## src/rtl/ring_pkg.sv

```systemverilog
// Shared types and helpers for the one-hot ring receive side.
// Holds the default ring width, FSM/classification enums and the ring rotate.
package ring_pkg;

    localparam int NBITS_COUNT_DEFAULT = 4;
    localparam int RING_MAX            = 32;

    typedef enum logic [1:0] {
        IDLE  = 2'd0,
        TRACK = 2'd1,
        FAULT = 2'd2
    } ring_state_e;

    typedef enum logic [1:0] {
        ZERO   = 2'd0,
        ONEHOT = 2'd1,
        MULTI  = 2'd2
    } ring_class_e;

    // Rotate the low n bits of w left by one; bits at n and above come back as 0.
    function automatic logic [RING_MAX-1:0] rotl(input logic [RING_MAX-1:0] w,
                                                  input int unsigned        n);
        logic [RING_MAX-1:0] mask;
        mask = ~({RING_MAX{1'b1}} << n);
        return ((w << 1) | (w >> (n - 1))) & mask;
    endfunction

endpackage

```

## src/rtl/onehot_classify.sv

```systemverilog
// Combinational classifier for a ring word: zero / one-hot / multi-bit,
// plus the binary position of the highest set bit.
module onehot_classify
    import ring_pkg::*;
#(
    parameter  int NBITS_COUNT = NBITS_COUNT_DEFAULT,
    localparam int IDX_W       = $clog2(NBITS_COUNT)
) (
    input  logic [NBITS_COUNT-1:0] ring_in,
    output ring_class_e            cls,
    output logic [IDX_W-1:0]       pos
);

    always_comb begin
        pos = '0;
        for (int i = 0; i < NBITS_COUNT; i++) begin
            if (ring_in[i]) pos = IDX_W'(i);
        end
    end

    always_comb begin
        if (ring_in == '0)        cls = ZERO;
        else if ($onehot(ring_in)) cls = ONEHOT;
        else                       cls = MULTI;
    end

endmodule

```

## src/rtl/ring_sequence_monitor.sv

```systemverilog
// Receive-side monitor for the one-hot ring counter: decodes the ring word,
// checks each accepted step against rotate-left, counts laps and fault entries.
module ring_sequence_monitor
    import ring_pkg::*;
#(
    parameter  int NBITS_COUNT = NBITS_COUNT_DEFAULT,   // must be 2..RING_MAX
    parameter  int LAP_W       = 8,
    parameter  int ERR_W       = 4,
    localparam int IDX_W       = $clog2(NBITS_COUNT)
) (
    input  logic                   clk,
    input  logic                   reset,
    input  logic                   sample_en,
    input  logic [NBITS_COUNT-1:0] ring_in,
    input  logic                   clear_stats,
    output logic [IDX_W-1:0]       index,
    output logic                   index_valid,
    output logic                   lap_done,
    output logic                   resync,
    output logic                   step_error,
    output logic [LAP_W-1:0]       lap_count,
    output logic [ERR_W-1:0]       err_count
);

    localparam logic [NBITS_COUNT-1:0] RING_ONE = NBITS_COUNT'(1);
    localparam logic [ERR_W-1:0]       ERR_MAX  = {ERR_W{1'b1}};

    ring_state_e            state_q, state_d;
    logic [NBITS_COUNT-1:0] last_q, last_d;
    logic [IDX_W-1:0]       index_q, index_d;
    logic [LAP_W-1:0]       lap_q, lap_d;
    logic [ERR_W-1:0]       err_q, err_d;
    logic                   lap_pulse_q, lap_pulse_d;
    logic                   resync_q, resync_d;
    logic                   step_err_q, step_err_d;

    ring_class_e            cls;
    logic [IDX_W-1:0]       pos;
    logic [NBITS_COUNT-1:0] expected;
    logic                   match;
    logic                   is_one;

    onehot_classify #(.NBITS_COUNT(NBITS_COUNT)) u_classify (
        .ring_in (ring_in),
        .cls     (cls),
        .pos     (pos)
    );

    assign expected = NBITS_COUNT'(rotl(RING_MAX'(last_q), NBITS_COUNT));
    assign match    = (ring_in == expected);
    assign is_one   = (ring_in == RING_ONE);

    always_ff @(posedge clk or posedge reset) begin
        if (reset) begin
            state_q     <= IDLE;
            last_q      <= '0;
            index_q     <= '0;
            lap_q       <= '0;
            err_q       <= '0;
            lap_pulse_q <= 1'b0;
            resync_q    <= 1'b0;
            step_err_q  <= 1'b0;
        end else begin
            state_q     <= state_d;
            last_q      <= last_d;
            index_q     <= index_d;
            lap_q       <= lap_d;
            err_q       <= err_d;
            lap_pulse_q <= lap_pulse_d;
            resync_q    <= resync_d;
            step_err_q  <= step_err_d;
        end
    end

    always_comb begin
        state_d = state_q;
        if (sample_en) begin
            unique case (state_q)
                IDLE: begin
                    if (cls == ONEHOT)     state_d = TRACK;
                    else if (cls == MULTI) state_d = FAULT;
                end
                TRACK: begin
                    if (match || is_one)  state_d = TRACK;
                    else if (cls == ZERO) state_d = IDLE;
                    else                  state_d = FAULT;
                end
                FAULT: begin
                    if (is_one)           state_d = TRACK;
                    else if (cls == ZERO) state_d = IDLE;
                end
                default: state_d = IDLE;
            endcase
        end
    end

    // Index/expected only advance on entry to or within TRACK; IDLE and FAULT keep the last legal index.
    always_comb begin
        last_d      = last_q;
        index_d     = index_q;
        lap_d       = lap_q;
        err_d       = err_q;
        lap_pulse_d = 1'b0;
        resync_d    = 1'b0;
        step_err_d  = 1'b0;
        if (sample_en) begin
            if (state_d == TRACK) begin
                last_d  = ring_in;
                index_d = pos;
                if (state_q == TRACK && match && pos == '0) begin
                    lap_pulse_d = 1'b1;
                    lap_d       = lap_q + LAP_W'(1);
                end
                if (state_q == TRACK && !match && is_one) resync_d = 1'b1;
            end else if (state_d == FAULT && state_q != FAULT) begin
                step_err_d = 1'b1;
                if (err_q != ERR_MAX) err_d = err_q + ERR_W'(1);
            end
        end
        if (clear_stats) begin
            lap_d = '0;
            err_d = '0;
        end
    end

    assign index       = index_q;
    assign index_valid = (state_q == TRACK);
    assign lap_done    = lap_pulse_q;
    assign resync      = resync_q;
    assign step_error  = step_err_q;
    assign lap_count   = lap_q;
    assign err_count   = err_q;

endmodule
```

## config.mk

```make
export PLATFORM = ihp-sg13g2
export DESIGN_NAME = ring_sequence_monitor
export DESIGN_NICKNAME = d
export VERILOG_FILES = /design/src/rtl/ring_pkg.sv /design/src/rtl/onehot_classify.sv /design/src/rtl/ring_sequence_monitor.sv
export SDC_FILE = /design/constraint.sdc
export NUM_CORES = 1
export LEC_CHECK = 0
export ABC_AREA = 1
export BUFFER_PORTS_ARGS = -buffer_cell sg13g2_buf_4
export CAP_MARGIN = 20
export CORE_AREA = 18 18 81 84
export CTS_CLUSTER_DIAMETER = 50
export DETAILED_ROUTE_END_ITERATION = 7
export DIE_AREA = 0 0 99 102
export PLACE_DENSITY = 0.93
export SLEW_MARGIN = 15
export SYNTH_ARGS = -nofsm -noshare
export SYNTH_HDL_FRONTEND = slang
export SYNTH_SLANG_ARGS = --single-unit
```

## constraint.sdc

```tcl
create_clock -name clk -period 2.5 [get_ports clk]
set_input_delay 0.125 -clock clk [delete_from_list [all_inputs] [get_ports clk]]
set_output_delay 0.125 -clock clk [all_outputs]
set_load 0.05 [all_outputs]
```

## ihp-sg13g2_excerpts/config.mk

```make
# Excerpt of ihp-sg13g2/config.mk
# A value set with ?= is a default, which the design's own settings replace.
export DONT_USE_CELLS += \
sg13g2_lgcp_1 \
sg13g2_sighold \
sg13g2_slgcp_1 \
sg13g2_dfrbp_2
export IO_PLACER_V ?= Metal2
export IO_PLACER_H ?= Metal3
export MIN_ROUTING_LAYER    ?= Metal2
export MAX_ROUTING_LAYER    ?= Metal5
```

## ihp-sg13g2_excerpts/tech.lef

```lef
# Excerpt of ihp-sg13g2/lef/sg13g2_tech.lef
LAYER Metal1
  TYPE ROUTING ;
  DIRECTION HORIZONTAL ;
  PITCH 0.42 ;
  WIDTH 0.16 ;
END Metal1
LAYER Metal2
  TYPE ROUTING ;
  DIRECTION VERTICAL ;
  PITCH 0.48 ;
  WIDTH 0.20 ;
END Metal2
LAYER Metal3
  TYPE ROUTING ;
  DIRECTION HORIZONTAL ;
  PITCH 0.42 ;
  WIDTH 0.20 ;
END Metal3
LAYER Metal4
  TYPE ROUTING ;
  DIRECTION VERTICAL ;
  PITCH 0.48 ;
  WIDTH 0.20 ;
END Metal4
LAYER Metal5
  TYPE ROUTING ;
  DIRECTION HORIZONTAL ;
  PITCH 0.42 ;
  WIDTH 0.20 ;
END Metal5
# Excerpt of ihp-sg13g2/lef/sg13g2_stdcell.lef
SITE CoreSite
  CLASS CORE ;
  SIZE 0.48 BY 3.78 ;
END CoreSite
```

## ihp-sg13g2_excerpts/setRC.tcl

```tcl
# Excerpt of ihp-sg13g2/setRC.tcl
# kohm/um and pF/um, for estimates until the routed wires are extracted.
set_layer_rc -layer Metal2 -resistance 2.53519E-03 -capacitance 1.69121E-04
set_layer_rc -layer Metal3 -resistance 1.54329E-03 -capacitance 1.82832E-04
set_layer_rc -layer Metal4 -resistance 6.31424E-04 -capacitance 1.66454E-04
set_layer_rc -layer Metal5 -resistance 6.84051E-04 -capacitance 8.57431E-05
set_wire_rc -signal -resistance 2.07259E-03 -capacitance 1.73072E-04
set_wire_rc -clock -resistance 2.48603E-03 -capacitance 1.44812E-04
```

## ihp-sg13g2_excerpts/cells.lib

```liberty
/* An excerpt, not the whole library; the values are those that the flow read. It holds, for a
   selection of cell families, the type with the most total area after synthesis of run 1. Some
   cells of the worst setup path after layout of run 1 are included. Delay tables are given for some
   arcs of that path, cut to the rows and columns near its slews and loads. Of an arc's conditions,
   only those that set its delay on the path are kept. Everything else is left out. */
/* ihp-sg13g2/lib/sg13g2_stdcell_typ_1p20V_25C.lib */
library (sg13g2_stdcell_typ_1p20V_25C) {
  delay_model : table_lookup;
  capacitive_load_unit (1,pf);
  leakage_power_unit : "1pW";
  time_unit : "1ns";
  voltage_unit : "1V";
  nom_temperature : 25;
  nom_voltage : 1.2;
  operating_conditions (sg13g2_stdcell_typ_1p20V_25C) {
    process : 1;
    temperature : 25;
    voltage : 1.2;
  }
  lu_table_template (TIMING_DELAY_7x7ds1) {
    variable_1 : input_net_transition;
    variable_2 : total_output_net_capacitance;
  }
  cell (sg13g2_dfrbpq_1) {
    area : 48.9888;
    cell_leakage_power : 510.516;
    pin (Q) {
      direction : "output";
      function : "IQ";
      max_capacitance : 0.3;
      timing () {
        related_pin : "CLK";
        timing_sense : non_unate;
        timing_type : rising_edge;
        cell_fall (TIMING_DELAY_7x7ds1) {
          index_1 ("0.0186, 0.0966");
          index_2 ("0.001, 0.0234");
          values ( \
            "0.154285, 0.209118", \
            "0.191894, 0.246853" \
          );
        }
      }
    }
    pin (CLK) {
      direction : "input";
      capacitance : 0.00276968;
      rise_capacitance : 0.00296935;
      fall_capacitance : 0.00253673;
    }
    pin (D) {
      direction : "input";
      capacitance : 0.00141962;
      rise_capacitance : 0.00140953;
      fall_capacitance : 0.00142972;
    }
    pin (RESET_B) {
      direction : "input";
      capacitance : 0.00508666;
      rise_capacitance : 0.00509659;
      fall_capacitance : 0.00507838;
    }
    ff (IQ,IQN) {
      clear : "RESET_B'";
      clocked_on : "CLK";
      next_state : "D";
    }
  }
  cell (sg13g2_inv_1) {
    area : 5.4432;
    cell_leakage_power : 63.0032;
    pin (Y) {
      direction : "output";
      function : "!(A)";
      max_capacitance : 0.3;
    }
    pin (A) {
      direction : "input";
      capacitance : 0.00286745;
      rise_capacitance : 0.0029192;
      fall_capacitance : 0.00281571;
    }
  }
  cell (sg13g2_inv_2) {
    area : 7.2576;
    pin (Y) {
      direction : "output";
      function : "!(A)";
      max_capacitance : 0.6;
      timing () {
        related_pin : "A";
        timing_sense : negative_unate;
        timing_type : combinational;
        cell_fall (TIMING_DELAY_7x7ds1) {
          index_1 ("0.0186, 0.0966, 0.174");
          index_2 ("0.001, 0.0468");
          values ( \
            "0.0173028, 0.0716669", \
            "0.0342181, 0.117249", \
            "0.0429622, 0.15119" \
          );
        }
      }
    }
    pin (A) {
      direction : "input";
      capacitance : 0.00567488;
      rise_capacitance : 0.0057764;
      fall_capacitance : 0.00557335;
    }
  }
  cell (sg13g2_nand2_1) {
    area : 7.2576;
    cell_leakage_power : 81.2456;
    pin (Y) {
      direction : "output";
      function : "!(A*B)";
      max_capacitance : 0.3;
    }
    pin (A) {
      direction : "input";
      capacitance : 0.00288593;
      rise_capacitance : 0.00292764;
      fall_capacitance : 0.00284422;
    }
    pin (B) {
      direction : "input";
      capacitance : 0.00297812;
      rise_capacitance : 0.00309603;
      fall_capacitance : 0.0028602;
    }
  }
  cell (sg13g2_nand3_1) {
    area : 9.072;
    pin (Y) {
      direction : "output";
      function : "!(A*B*C)";
      max_capacitance : 0.3;
      timing () {
        related_pin : "A";
        timing_sense : negative_unate;
        timing_type : combinational;
        cell_fall (TIMING_DELAY_7x7ds1) {
          index_1 ("0.0186, 0.0966");
          index_2 ("0.001, 0.0234");
          values ( \
            "0.0439296, 0.180243", \
            "0.0694206, 0.217081" \
          );
        }
      }
    }
    pin (A) {
      direction : "input";
      capacitance : 0.00287977;
      rise_capacitance : 0.00291574;
      fall_capacitance : 0.0028438;
    }
    pin (B) {
      direction : "input";
      capacitance : 0.00300949;
      rise_capacitance : 0.00311491;
      fall_capacitance : 0.00290407;
    }
    pin (C) {
      direction : "input";
      capacitance : 0.00297917;
      rise_capacitance : 0.00310025;
      fall_capacitance : 0.00285809;
    }
  }
  cell (sg13g2_nor2_1) {
    area : 7.2576;
    pin (Y) {
      direction : "output";
      function : "!(A+B)";
      max_capacitance : 0.3;
      timing () {
        related_pin : "B";
        timing_sense : negative_unate;
        timing_type : combinational;
        cell_fall (TIMING_DELAY_7x7ds1) {
          index_1 ("0.0966, 0.174");
          index_2 ("0.001, 0.0234");
          values ( \
            "0.0431965, 0.119781", \
            "0.0545436, 0.154157" \
          );
        }
      }
    }
    pin (A) {
      direction : "input";
      capacitance : 0.00304068;
      rise_capacitance : 0.00301218;
      fall_capacitance : 0.00306918;
    }
    pin (B) {
      direction : "input";
      capacitance : 0.00291906;
      rise_capacitance : 0.00299277;
      fall_capacitance : 0.00284534;
    }
  }
  cell (sg13g2_nor2b_2) {
    area : 12.7008;
    pin (Y) {
      direction : "output";
      function : "!(A+!B_N)";
      max_capacitance : 0.6;
      timing () {
        related_pin : "A";
        timing_sense : negative_unate;
        timing_type : combinational;
        cell_rise (TIMING_DELAY_7x7ds1) {
          index_1 ("0.0186, 0.0966, 0.174");
          index_2 ("0.001, 0.0468, 0.078");
          values ( \
            "0.0307219, 0.166918, 0.257092", \
            "0.0513053, 0.202243, 0.292557", \
            "0.0617032, 0.235822, 0.327424" \
          );
        }
      }
    }
    pin (A) {
      direction : "input";
      capacitance : 0.00567165;
      rise_capacitance : 0.00582798;
      fall_capacitance : 0.00551533;
    }
    pin (B_N) {
      direction : "input";
      capacitance : 0.00268047;
      rise_capacitance : 0.00272502;
      fall_capacitance : 0.00263592;
    }
  }
  cell (sg13g2_xor2_1) {
    area : 14.5152;
    pin (X) {
      direction : "output";
      function : "(A^B)";
      max_capacitance : 0.3;
      timing () {
        related_pin : "B";
        timing_sense : positive_unate;
        timing_type : combinational;
        when : "!A";
        cell_fall (TIMING_DELAY_7x7ds1) {
          index_1 ("0.0186, 0.0966");
          index_2 ("0.001, 0.0234, 0.039");
          values ( \
            "0.0809645, 0.141876, 0.177067", \
            "0.112178, 0.174534, 0.210026" \
          );
        }
      }
    }
    pin (A) {
      direction : "input";
      capacitance : 0.00574527;
      rise_capacitance : 0.00581365;
      fall_capacitance : 0.00567688;
    }
    pin (B) {
      direction : "input";
      capacitance : 0.00513561;
      rise_capacitance : 0.00521677;
      fall_capacitance : 0.00505445;
    }
  }
}
```

==> After elaboration in Yosys (flattened, before gate mapping) <==
Index checks and enable logic that the tools add are counted.
{ "op_classes": {"n_addsub": 5, "n_eq_ne": 12, "muxes": 31, "bitwise_logic": 1, "n_reduce_logical": 19} }
{ "op_table": {"columns": ["operator", "n"], "rows": [
  ["2-to-1 mux 8 bit", 4],
  ["2-to-1 mux 2 bit", 11],
  ["2-to-1 mux 4 bit", 5],
  ["2-to-1 mux 1 bit", 10],
  ["nonzero test 2 bit", 5],
  ["adder 8 x 1 -> 8 bit (second input constant)", 1],
  ["equality test 2 x 1 -> 1 bit (second input constant)", 3],
  ["equality test 2 bit (second input constant)", 3],
  ["zero test 2 bit", 3],
  ["case mux 2 bit (3 select lines)", 1],
  ["logical AND 1 bit", 5],
  ["adder 1 x 1 -> 2 bit", 2],
  ["adder 4 x 1 -> 4 bit (second input constant)", 1],
  ["equality test 4 x 1 -> 1 bit (second input constant)", 1],
  ["equality test 4 bit", 1],
  ["zero test 4 bit", 1],
  ["inequality test 2 bit (second input constant)", 2],
  ["inequality test 4 bit (second input constant)", 1],
  ["OR 4 x 1 -> 4 bit", 1],
  ["AND reduction 4 bit", 1],
  ["adder 3 bit", 1],
  ["equality test 3 x 1 -> 1 bit (second input constant)", 1],
  ["AND reduction 3 bit", 1],
  ["AND reduction 2 bit", 1],
  ["2 further kinds", 2]
]} }
{ "totals": {"ff_bits": 23, "input_bits": 8, "out_inout_bits": 18, "elab_cells": 76} }

==> Longest topological paths before layout <==
Gate-level depths: netlist of run 1.
{ "logic_depth": {"depth_word": 16, "ltp_mapped": 13, "ltp_nobuf": 13} }

==> Hierarchy <==
A second synthesis of run 1 with hierarchy kept.
{ "unflattened": {"hier_cells": 147, "hier_area_um2": 2213.5} }
{ "modules_own_cells": {"columns": ["mod", "instances", "cells_per_inst", "area_each_um2", "seq_area_each_um2"], "rows": [
  ["ring_sequence_monitor", 1, 131, 2073.8, 1126.7],
  ["onehot_classify", 1, 16, 139.7, 0.0]
]} }

==> Least setup slack after synthesis of run 1 <==
OpenSTA, ideal clock, no wires.
{ "synth_timing": {"kind": "reg2reg", "start": "register state_q[0]", "end": "register lap_q[4], in the netlist lap_count[4]", "setup_time_ns": 0.125, "arrival_ns": 1.107, "t_required_ns": 2.375, "setup_slack_ns": 1.268, "stages_incl_launch_ff": 11, "n_path_buf": 0, "period_less_slack_ns": 1.232, "cell_sequence": "dfrbpq_1 -> inv_1 -> nor2_2 -> nand3_1 -> nor2b_2 -> inv_2 -> nor2b_2 -> nand2_2 -> nor3_2 -> and2_1 -> nor3_2"} }
{ "synth_via": {"elab_cells_between_ends": 15, "classes_between": "eq/ne (3); mux (6); reduce/logical (6)"} }
{ "synth_lines": {"columns": ["item", "line_no", "rtl"], "rows": [
  ["start: declaration", "ring_sequence_monitor.sv:28", "ring_state_e state_q, state_d;"],
  ["start signal: assignment", "ring_sequence_monitor.sv:64", "state_q <= state_d;"],
  ["equality test 2 x 1 -> 1 bit (*)", null, null],
  ["named net index_valid", "ring_sequence_monitor.sv:17", "output logic index_valid,"],
  ["case mux 2 bit (3 select lines)", "ring_sequence_monitor.sv:78", "unique case (state_q)"],
  ["2-to-1 mux 2 bit", "ring_sequence_monitor.sv:77", "if (sample_en) begin"],
  ["equality test 2 x 1 -> 1 bit", "ring_sequence_monitor.sv:107", "if (state_d == TRACK) begin"],
  ["nonzero test 2 bit (no source line)", null, null],
  ["AND reduction 3 bit (no source line) (*)", null, null],
  ["end signal: assignment", "ring_sequence_monitor.sv:67", "lap_q <= lap_d;"],
  ["end: declaration", "ring_sequence_monitor.sv:31", "logic [LAP_W-1:0] lap_q, lap_d;"]
]} }
Mark *: on every way through the listed nets, which the timed path passes. The rest lies on a longest branch.
A chain may end at the register's enable or synchronous reset.

==> Worst setup path after layout of run 1 <==
{ "layout_timing": {"start": "register last_q[3]", "end": "register lap_q[4], in the netlist lap_count[4]"} }
{ "layout_via": {"elab_chain_cells": 9, "elab_cells_between_ends": 12, "classes_between": "eq/ne (2); mux (3); bitwise (1); reduce/logical (6)"} }
{ "layout_rtl": {"columns": ["item", "line_no", "rtl"], "rows": [
  ["start: declaration", "ring_sequence_monitor.sv:29", "logic [NBITS_COUNT-1:0] last_q, last_d;"],
  ["start signal: assignment", "ring_sequence_monitor.sv:65", "last_q <= last_d;"],
  ["OR 4 x 1 -> 4 bit (*)", "ring_pkg.sv:25", "return ((w << 1) | (w >> (n - 1))) & mask;"],
  ["equality test 4 bit (*)", "ring_sequence_monitor.sv:50", "assign match = (ring_in == expected);"],
  ["logical OR 1 bit", "ring_sequence_monitor.sv:84", "if (match || is_one) state_d = TRACK;"],
  ["2-to-1 mux 2 bit", "ring_sequence_monitor.sv:84", null],
  ["case mux 2 bit (3 select lines)", "ring_sequence_monitor.sv:78", null],
  ["2-to-1 mux 2 bit", "ring_sequence_monitor.sv:77", null],
  ["equality test 2 x 1 -> 1 bit", "ring_sequence_monitor.sv:107", null],
  ["nonzero test 2 bit (no source line)", null, null],
  ["AND reduction 3 bit (no source line) (*)", null, null]
]} }
Mark *: on every way between the ends. The rest lies on a longest branch, timed or not.

==> Use of the excerpt's cells after synthesis of run 1 <==
{ "synth_cells_by_type": {"columns": ["lib_cell", "n", "area_um2"], "rows": [
  ["dfrbpq_1", 23, 1126.7],
  ["nand2_1", 24, 174.2],
  ["nand3_1", 15, 136.1],
  ["inv_1", 24, 130.6],
  ["nor2_1", 17, 123.4],
  ["xor2_1", 4, 58.1],
  ["nor2b_2", 3, 38.1],
  ["inv_2", 1, 7.3],
  ["other types (14)", 41, 439.1],
  ["all cells", 152, 2233.5]
]} }

==> Worst setup path after layout of run 1, arc by arc <==
Loads are pin plus wire capacitance. Wire resistance can move a delay away from a plain table lookup.
{ "layout_launch": {"kind": "reg2reg", "launch_clk_at_ns": 0.2006} }
{ "layout_arcs": {"columns": ["lib_cell", "pins", "edge_in_out", "wire_delay_in_ns", "in_slew_ns", "fanout", "output_load_pF", "arc_delay_ns"], "rows": [
  ["dfrbpq_1", "CLK -> Q", "rise -> fall", 0.0000, 0.0631, 2, 0.0100, 0.1978],
  ["xor2_1", "B -> X", "fall -> fall", 0.0001, 0.0394, 1, 0.0126, 0.1210],
  ["nor2_2", "A -> Y", "fall -> rise", 0.0003, 0.0929, 2, 0.0091, 0.0884],
  ["nand3_1", "A -> Y", "rise -> fall", 0.0001, 0.0646, 2, 0.0119, 0.1283],
  ["nor2b_2", "A -> Y", "fall -> rise", 0.0002, 0.1218, 4, 0.0182, 0.1142],
  ["inv_2", "A -> Y", "rise -> fall", 0.0002, 0.1034, 2, 0.0115, 0.0544],
  ["nor2b_2", "A -> Y", "fall -> rise", 0.0001, 0.0367, 3, 0.0143, 0.0760],
  ["nand2_2", "A -> Y", "rise -> fall", 0.0001, 0.0761, 3, 0.0148, 0.0782],
  ["nor3_2", "C -> Y", "fall -> rise", 0.0001, 0.0626, 3, 0.0118, 0.1089],
  ["nor2_1", "B -> Y", "rise -> fall", 0.0001, 0.1105, 1, 0.0062, 0.0639],
  ["nor3_2", "B -> Y", "fall -> rise", 0.0000, 0.0420, 1, 0.0025, 0.0788]
]} }
{ "layout_path_end": {"arrival_ns": 1.3119, "t_required_ns": 2.5814, "setup_slack_ns": 1.2695} }

==> results.tsv, run 1 <==
stage	metric	value	unit
synth	sequential cell area fraction in the yosys report	50.4	%
global_route	initial antenna violation count	0	
layout	Sequential cell area	1130	um^2
layout	P&R area growth vs syn	19.8	%
die	CORE AREA	4010	um^2
timing	Worst-Margin Slew	233	ps
clocking	worst skew pair latency	210	ps
clocking	hold_buf cts	0	
timing	max frequency	813	MHz
die	Well Taps	0	
routing	DR pass1 iterations	4	
worst_setup_path	CP max FO	4	
timing	Final setup viols	0	
layout	fraction of layout cells with a size suffix above 1	25.7	%
routing	Via Count	1092	
clocking	setup bufs post-CTS	0	
worst_setup_path	required time of the critical path	2580	ps
timing	max-fanout violation count	0	
routing	DRT Wirelength	3.98	mm
placed_design	pre-CTS setup slack	1260	ps
timing	final worst path period need	1230	ps
clocking	CTS Buf Count	5	
die	chip width	99	um
synth	Post-synth top cells	inv_1, nand2_1, dfrbpq_1	
clocking	CTS tree	built	
synth	Syn Area/Cell	14.7	um^2
routing	Final ANT Viol Nets	0	
worst_setup_path	arrival time worst endpoint	1310	ps
global_route	GRT Residual Overflow	0	
synth	Post-Syn Instances	152	
layout	final cell count without fillers	187	
routing	routed length on Metal4	165	um
timing	final worst slack	1270	ps
pwr	maximum resistive drop on vdd	6040	uV
global_route	routing usage on Metal3	8.84	%
worst_setup_path	critical path class	flip-flop to flip-flop	
routing	wire length on Metal3	1.71	mm
synth	Ys Warns	1	
global_route	largest net degree at the start of global routing	9	
hold_path	Hold Path Cell Cnt	2	
layout	utilization after layout	66.7	%
die	Die ar.	10100	um^2
clocking	post-CTS resize count	0	
routing	WL/cell	21.3	um
die	Initial Utilization	55.7	%
timing	clock skew	4.97	ps
layout	Multi-input gate area	962	um^2
synth	Synth area leader	dfrbpq_1	
timing	RSZ-0062 raised after global routing	no	
run	MaxCap Viol Count	0	
clocking	clock-pin slew on the worst setup and hold paths	70	ps
layout	Layout Nets	196	
timing	Slew Viols, Final	0	
clocking	clk buf depth	2	
synth	syn nets	160	
global_route	GR peak layer	Metal2	
global_route	Metal4 usage	0	%
pwr	total chip power	1.00	mW
layout	FILL cells	197	
hold_path	worst hold path class	input pin to flip-flop	
routing	DRC	0	
timing	fin crit share	49.2	%
timing	max_slew headroom	90.7	%
worst_setup_path	Worst setup SP type	flip-flop	
pwr	P_leak	100	nW
placed_design	detailed placement HPWL	3.27	mm
synth	synthesized area	2230	um^2
clocking	CTS root buffer	buf_2	
placed_design	placed cell count	181	
routing	Iteration-0 DRC Markers	146	
die	num rows	17	
die	Chip Height	102	um
synth	dominant cells by area after synthesis	dfrbpq_1, nand2_1, nand3_1, inv_1, nor2_1	
timing	final hold vios	0	
layout	Finished Cell Area	2680	um^2
worst_setup_path	Critical Path End Type	flip-flop	
pwr	pwr dens	374	nW/um^2
placed_design	GP Congestion	0.509	
synth	Cell variety after synth	22	
clocking	H-Tree Depth	2	
placed_design	Area after DPL	2630	um^2
clocking	Sink Count	23	
placed_design	Port Buffers	25	
global_route	Total GRT Usage	6.07	%
worst_setup_path	Reg2Reg Depth	10	
synth	Most used DFF post-synth	dfrbpq_1	
global_route	vias in the first global route	1073	
routing	Metal2 wire length	2.11	mm
outcome	outcome	complete, no violations	
layout	ANT cells	0	
timing	WHS	58.1	ps
timing	setup TNS	0	ps
synth	Yosys top cell area share	50.4	%
synth	Seq cells post-synth	23	
global_route	global-route wire length before repair	6.70	mm
die	Ports	26	
routing	drt via density	5.84	
global_route	Metal2 GRT Util	16.2	%
==> path summary, 6_finish.rpt <==
kind	slack [ps]	startpoint	to
max	1270	last_q[3]	lap_count[4]
min	60	clear_stats	err_count[3]
max reg2reg	1270	last_q[3]	lap_count[4]
min reg2reg	310	err_count[3]	err_count[3]
max in group asynchronous	1800	reset	last_q[3]
min in group asynchronous	180	reset	lap_count[2]
==> per-layer routing <==
| metal | share of wire (%) | vias up |
|---|---|---|
| Metal1 | - | 572 |
| Metal2 | 53 | 490 |
| Metal3 | 43 | 30 |
| Metal4 | 4.1 | 0 |
| Metal5 | 0 | - |
==> layout make-up <==
| type | count | area share (%) |
|---|---|---|
| clock inverters | 1 | 0.203 |
| repair buffers | 30 | 14.9 |
| multi-input cells | 103 | 35.9 |
| inverters | 25 | 5.15 |
| clock buffers | 5 | 1.69 |
| flip-flops and latches | 23 | 42.1 |
==> critical path: stages (launching register included) <==
cell	delay, ps
dfrbpq_1	200
xor2_1	120
nor2_2	90
nand3_1	130
nor2b_2	110
inv_2	50
nor2b_2	80
nand2_2	80
nor3_2	110
nor2_1	60
nor3_2	80
==> report_power, final <==
group	switching (mW)	internal [mW]	total [mW]
clock network	0.0770	0.0412	0.118
registers	0.0296	0.591	0.621
logic	0.163	0.0983	0.262
total	0.270	0.731	1.00
==> flip-flops by register name (all words and copies together), names as in the netlist <==
| signal | count |
|---|---|
| index | 2 |
| lap_done | 1 |
| err_count | 4 |
| step_error | 1 |
| state_q | 2 |
| resync | 1 |
| lap_count | 8 |
| last_q | 4 |
==> cells by family after synthesis <==
group,after synthesis,share of synthesized area [%]
muxes,1,0.812
AOI/OAI and AO/OA,12,4.87
buffers and inverters,26,6.50
xor gates and xnor gates,6,3.90
and+or+nand+nor,84,33.5
DFF,23,50.4
==> placed cells by master, fill, tap and decap left out, drive strengths merged, types with 2 or more instances in the layout <==
| cell | instances |
|---|---|
| buf | 35 |
| nand2 | 29 |
| inv | 26 |
| dfrbpq | 23 |
| nor2 | 23 |
| nand3 | 15 |
| nor3 | 9 |
| a21oi | 7 |
| o21ai | 5 |
| xor2 | 4 |
| nor2b | 4 |
| xnor2 | 2 |
Power figures use the tool's default switching activity.
==> run 2, diff against run 1 <==
- CORE_AREA: 18 18 81 84 -> default
- CORE_MARGIN: default -> 18
- CORE_UTILIZATION: default -> 49
- DIE_AREA: 0 0 99 102 -> default
- PLACE_DENSITY: 0.93 -> 0.85
- clock period: 2.5 -> 1.01 ns (I/O delays scaled with it)
==> run 2 against run 1 <==
Compared with the run above:
- non-clock buffer count is 38 higher
- power grew to 2.7 times the previous value
- maximum frequency is 0.50% higher
- largest power group unchanged
- count of clock-buffer cells in the layout is 2 higher
- the flow now finishes with violations (setup timing)
- final cell count is 21% higher
- critical path type unchanged
- register-to-register slack worse by 1500 ps
- sequential power is 150% higher
==> results.tsv, run 2 (synthesis gave the netlist of run 1 again) <==
stage	metric	value	unit
routing	Iteration-0 DRC Markers	97	
clocking	H-Tree Depth	2	
timing	WHS	41.8	ps
global_route	largest net degree at the start of global routing	9	
placed_design	detailed placement HPWL	3.47	mm
die	num rows	17	
worst_setup_path	critical path class	flip-flop to flip-flop	
clocking	CTS root buffer	buf_2	
worst_setup_path	Crit path largest cell delay	210	ps
clocking	CTS tree	built	
timing	final worst slack	-214	ps
worst_setup_path	critical path's slowest cell	dfrbpq_2	
timing	fin crit share	121	%
timing	max frequency	817	MHz
timing	max_slew headroom	92.1	%
timing	final worst path period need	1220	ps
die	chip width	104	um
hold_path	hold_sp	ring_in[2]	
worst_setup_path	CP max FO	3	
routing	Final ANT Viol Nets	0	
clocking	clock-pin slew on the worst setup and hold paths	70	ps
worst_setup_path	crit-path cells	xor2_1 -> nor2_2 -> nand3_1 -> nor2b_2 -> inv_2 -> nor2b_2 -> nand2_2 -> nor3_2 -> nor2_2 -> nor3_2	
global_route	GRT Residual Overflow	0	
layout	ANT cells	0	
die	Die ar.	10700	um^2
worst_setup_path	Crit Reg-Reg Endpoint	lap_count[4]	
global_route	Total GRT Usage	6.22	%
timing	RSZ-0062 raised after global routing	yes	
routing	DRC	0	
worst_setup_path	Reg2Reg Depth	10	
routing	DR pass1 iterations	4	
layout	commonest non-fill, non-tap cell in the layout	buf_1	
clocking	CTS Buf Count	5	
timing	Final setup viols	20	
global_route	vias in the first global route	1224	
clocking	clk buf depth	2	
outcome	outcome	finished with violations	
timing	clock skew	9.97	ps
layout	Multi-input gate area	1020	um^2
layout	Sequential cell area	1140	um^2
timing	Slew Viols, Final	0	
clocking	worst skew pair latency	200	ps
pwr	P_leak	100	nW
hold_path	worst hold path class	input pin to flip-flop	
die	CORE AREA	4320	um^2
timing	max-fanout violation count	0	
layout	FILL cells	200	
worst_setup_path	arrival time worst endpoint	1290	ps
routing	Via Count	1220	
hold_path	Hold Path Cell Cnt	3	
outcome	violated checks	setup timing	
pwr	pwr dens	878	nW/um^2
layout	most frequent cells in the layout	buf_1, buf_4, inv_1	
worst_setup_path	Worst R2R Setup Slack	-210	ps
die	Ports	26	
global_route	global-route wire length before repair	7.28	mm
pwr	maximum resistive drop on vdd	11100	uV
routing	WL/cell	19.6	um
clocking	Sink Count	23	
layout	Largest register FFs	8	
placed_design	Port Buffers	25	
routing	drt via density	5.37	
pwr	total chip power	2.68	mW
timing	final hold vios	0	
die	Initial Utilization	51.7	%
routing	DRT Wirelength	4.46	mm
placed_design	GP Congestion	0.466	
worst_setup_path	worst r2r src	last_q[3]	
layout	P&R area growth vs syn	36.9	%
worst_setup_path	required time of the critical path	1080	ps
layout	fraction of layout cells with a size suffix above 1	33.9	%
layout	utilization after layout	70.8	%
worst_setup_path	Worst setup SP type	flip-flop	
die	Well Taps	0	
hold_path	Hold Path Sink	last_q[2]	
timing	Worst-Margin Slew	197	ps
die	Chip Height	104	um
run	MaxCap Viol Count	0	
layout	Layout Nets	234	
global_route	initial antenna violation count	0	
worst_setup_path	Critical Path End Type	flip-flop	
[run 2: how the worst max path moves through the flow]
stage               startpoint           end  slack, ps
finish               last_q[3]  lap_count[4]       -210
CTS                  last_q[0]  lap_count[4]       -190
global placement     last_q[0]  err_count[1]       -110
detailed placement   last_q[1]  err_count[2]       -160
global route         last_q[3]  lap_count[4]       -310
floorplan           state_q[0]  lap_count[4]       -210
[run 2: critical path, delay by kind of cell, from the launching register on]
| kind | cells | cell delay [ps] |
|---|---|---|
| AND/OR/NAND/NOR | 8 | 740 |
| flip-flops | 1 | 210 |
| XOR/XNOR | 1 | 100 |
| buffers and inverters | 1 | 50 |
[run 2: through the flow]
stage | TNS [ps] | cell area [um^2] | setup slack [ps] | instances
after floorplan | -1680 | 2260 | -209 | 152
after global placement | -1060 | 2860 | -111 | 210
after detailed placement | -1950 | 2860 | -159 | 210
after CTS | -2380 | 3000 | -189 | 224
after global routing | -4530 | 3060 | -311 | 227
final | -2800 | 3060 | -214 | 227
[run 2: area by class of cell]
cell class / count / share of cell area [%]
Clock buffer: 7 / 1.96
Clock inverter: 1 / 0.178
Inverter: 25 / 4.63
Multi-Input combinational cell: 103 / 33.2
Sequential cell: 23 / 37.3
Timing Repair Buffer: 68 / 22.7
[run 2: report_power, final]
group          internal [mW]  switching [mW]
Sequential              1.48          0.0774
Combinational          0.339           0.471
Clock                  0.124           0.196
Total                   1.94           0.745
[run 2: metal layers]
metal,wire length [um],GRT usage (%),vias up
Metal2,2680,18.3,537
Metal3,1650,7.94,34
Metal4,131,0.0457,0
Metal1,-,-,649
Metal5,0,0,-
[run 2: timing repair]
action | CTS | global route
resized for setup | 6 | 11
setup buffers | 5 | 4
pin swaps | 2 | 6
setup endpoints to repair | 18 | 20
hold buffers | 1 | 0
hold endpoints to repair | 1 | 0
==> run 3, diff against run 2 <==
- ABC_AREA: 1 -> default
- PLACE_DENSITY: 0.85 -> 0.86
==> run 3 against run 2 <==
Compared with the run above:
- the flow still finishes with violations (setup timing)
- worst setup slack lost 77 ps
- flip-flop and latch count did not move
- count of clock-buffer cells in the layout is the same
- final cell count fell by 18%
- final area decreased by 5.6%
- core utilization shrank 2.0 points
- sequential share of layout area grew 2.0 points
- die area fell by 3.5%
- global-route usage down 0.053 points
- first-iteration DRC count is 56% higher
==> results.tsv, run 3 <==
stage	metric	value	unit
global_route	largest net degree at the start of global routing	9	
clocking	Sink Count	23	
timing	max_slew headroom	91.0	%
routing	DRC	0	
pwr	pwr dens	873	nW/um^2
timing	WHS	43.9	ps
timing	Final setup viols	21	
pwr	cell internal pwr	1.92	mW
global_route	global-route wire length before repair	6.90	mm
global_route	vias in the first global route	1032	
hold_path	Hold Path Cell Cnt	3	
synth	synthesized area	2110	um^2
clocking	CTS root buffer	buf_2	
synth	count leader, synth	dfrbpq_1	
layout	P&R area growth vs syn	36.5	%
clocking	CTS Buf Count	5	
global_route	initial antenna violation count	0	
outcome	violated checks	setup timing	
timing	fin crit share	129	%
die	num rows	17	
pwr	total chip power	2.52	mW
timing	Slew Viols, Final	0	
pwr	Clk pwr share	12.6	%
die	Well Taps	0	
pwr	maximum resistive drop on vdd	5840	uV
die	chip width	102	um
worst_setup_path	Worst setup SP type	flip-flop	
layout	Layout Nets	194	
synth	Cell variety after synth	28	
routing	DRT Wirelength	4.57	mm
layout	utilization after layout	68.8	%
timing	Worst-Margin Slew	226	ps
global_route	GRT Residual Overflow	0	
routing	Iteration-0 DRC Markers	151	
worst_setup_path	Crit Reg-Reg Endpoint	lap_count[7]	
layout	final cell count without fillers	187	
placed_design	placed cell count	172	
die	CORE AREA	4190	um^2
worst_setup_path	required time of the critical path	1100	ps
clocking	clock-pin slew on the worst setup and hold paths	70	ps
worst_setup_path	critical path class	flip-flop to flip-flop	
pwr	combinational share of power	27.0	%
worst_setup_path	Critical Path End Type	flip-flop	
die	Initial Utilization	50.4	%
pwr	Seq pwr share	60.4	%
synth	syn nets	124	
worst_setup_path	Reg2Reg Depth	8	
clocking	H-Tree Depth	2	
clocking	CTS tree	built	
worst_setup_path	worst r2r src	last_q[3]	
synth	Post-synth top cells	dfrbpq_1, nor2_1, a21oi_1	
worst_setup_path	arrival time worst endpoint	1390	ps
worst_setup_path	Worst R2R Setup Slack	-290	ps
layout	fraction of layout cells with a size suffix above 1	29.9	%
placed_design	Area after DPL	2690	um^2
clocking	clk buf depth	2	
timing	max frequency	768	MHz
timing	final hold vios	0	
timing	final worst slack	-292	ps
timing	clock skew	9.94	ps
routing	DR pass1 iterations	4	
layout	Finished Cell Area	2880	um^2
routing	drt via density	5.96	
timing	max-fanout violation count	0	
pwr	P_leak	105	nW
synth	Most used DFF post-synth	dfrbpq_1	
hold_path	hold_sp	sample_en	
synth	Yosys top cell area share	53.3	%
outcome	outcome	finished with violations	
synth	sequential cell area fraction in the yosys report	53.3	%
die	Ports	26	
layout	FILL cells	189	
synth	Ys Warns	1	
layout	commonest non-fill, non-tap cell in the layout	buf_1	
synth	Seq cells post-synth	23	
die	Chip Height	102	um
layout	ANT cells	0	
timing	RSZ-0062 raised after global routing	yes	
pwr	NetSw	598	uW
routing	WL/cell	24.4	um
routing	Via Count	1115	
pwr	switching portion of total power	23.7	%
global_route	Total GRT Usage	6.17	%
hold_path	worst hold path class	input pin to flip-flop	
placed_design	Port Buffers	25	
routing	Final ANT Viol Nets	0	
placed_design	detailed placement HPWL	3.42	mm
layout	Largest register FFs	8	
synth	Post-Syn Instances	116	
die	Die ar.	10300	um^2
hold_path	Hold Path Sink	resync	
synth	Syn Area/Cell	18.2	um^2
synth	dominant cells by area after synthesis	dfrbpq_1, nor2_1, xnor2_1, mux2_1, xor2_1	
layout	most frequent cells in the layout	buf_1, buf_4, dfrbpq_1	
worst_setup_path	CP max FO	2	
run	MaxCap Viol Count	0	
timing	final worst path period need	1300	ps
clocking	worst skew pair latency	200	ps
synth	Synth area leader	dfrbpq_1	
placed_design	GP Congestion	0.491	
run 3: repair_timing:
| item | 4_1_cts | 5_1_grt |
|---|---|---|
| hold endpoints to repair | 3 | 0 |
| gates resized for setup | 3 | 13 |
| setup endpoints to repair | 21 | 22 |
| pin swaps | 9 | 9 |
| hold buffers | 1 | 0 |
| setup buffers | 1 | 6 |
run 3: per-layer routing:
metal | share of wire, % | routed length, um | up-vias | track usage, %
Metal5 | 0 | 0 | - | 0
Metal4 | 5.5 | 253 | 0 | 0.188
Metal1 | - | - | 552 | -
Metal2 | 59 | 2690 | 507 | 18.2
Metal3 | 36 | 1630 | 56 | 7.78
run 3: kinds of logic (layout without fill, tap and decap cells):
family / after synthesis / count (layout) / share of synthesized area (%)
AOI/OAI and AO/OA: 20 / 20 / 9.01
xor gates and xnor gates: 13 / 13 / 8.93
buffers and inverters: 12 / 83 / 5.32
DFF: 23 / 23 / 53.3
muxes: 6 / 6 / 5.24
and+or+nand+nor: 42 / 42 / 18.2
run 3: metrics by stage:
step,worst slack [ps],TNS (ps)
5_1_grt,-406,-6780
2_1_floorplan,-398,-2850
6_report,-292,-4350
4_1_cts,-224,-3510
3_3_place_gp,-174,-2650
3_5_place_dp,-229,-3750
run 3: worst max path at each step:
stage	slack, ps	startpoint	to
detailed placement	-230	last_q[2]	lap_count[4]
finish	-290	last_q[3]	lap_count[7]
CTS	-220	last_q[2]	index[1]
floorplan	-400	state_q[0]	lap_count[7]
global route	-410	last_q[3]	lap_count[7]
global placement	-170	last_q[2]	lap_count[2]
run 3: cell type report:
| type | instances | area, um^2 | share of cell area (%) |
|---|---|---|---|
| sequential | 23 | 1130 | 39.3 |
| timing repair buffer | 67 | 731 | 25.3 |
| inverter | 8 | 43.5 | 1.51 |
| multi-input combinational | 81 | 911 | 31.6 |
| clock buffer | 7 | 59.9 | 2.08 |
| clock inverter | 1 | 5.44 | 0.189 |
run 3: worst max-delay path: stages, from the launching register on:
cell and delay [ps]:
dfrbpq_2 210, xnor2_1 100, nand4_1 160, buf_1 110, nor4_2 130, nand4_1 200, buf_2 130, o21ai_1 90
a21oi_1 80
run 3: power by group through the flow:
| stage | combinational, mW | clock, mW | sequential, mW |
|---|---|---|---|
| 6_report | 0.678 | 0.318 | 1.52 |
| 5_1_grt | 0.725 | 0.359 | 1.53 |
| 4_1_cts | 0.595 | 0.322 | 1.51 |
| 3_5_place_dp | 0.590 | 0 | 1.54 |
| 3_3_place_gp | 0.573 | 0 | 1.53 |
| 2_1_floorplan | 0.252 | 0 | 1.63 |
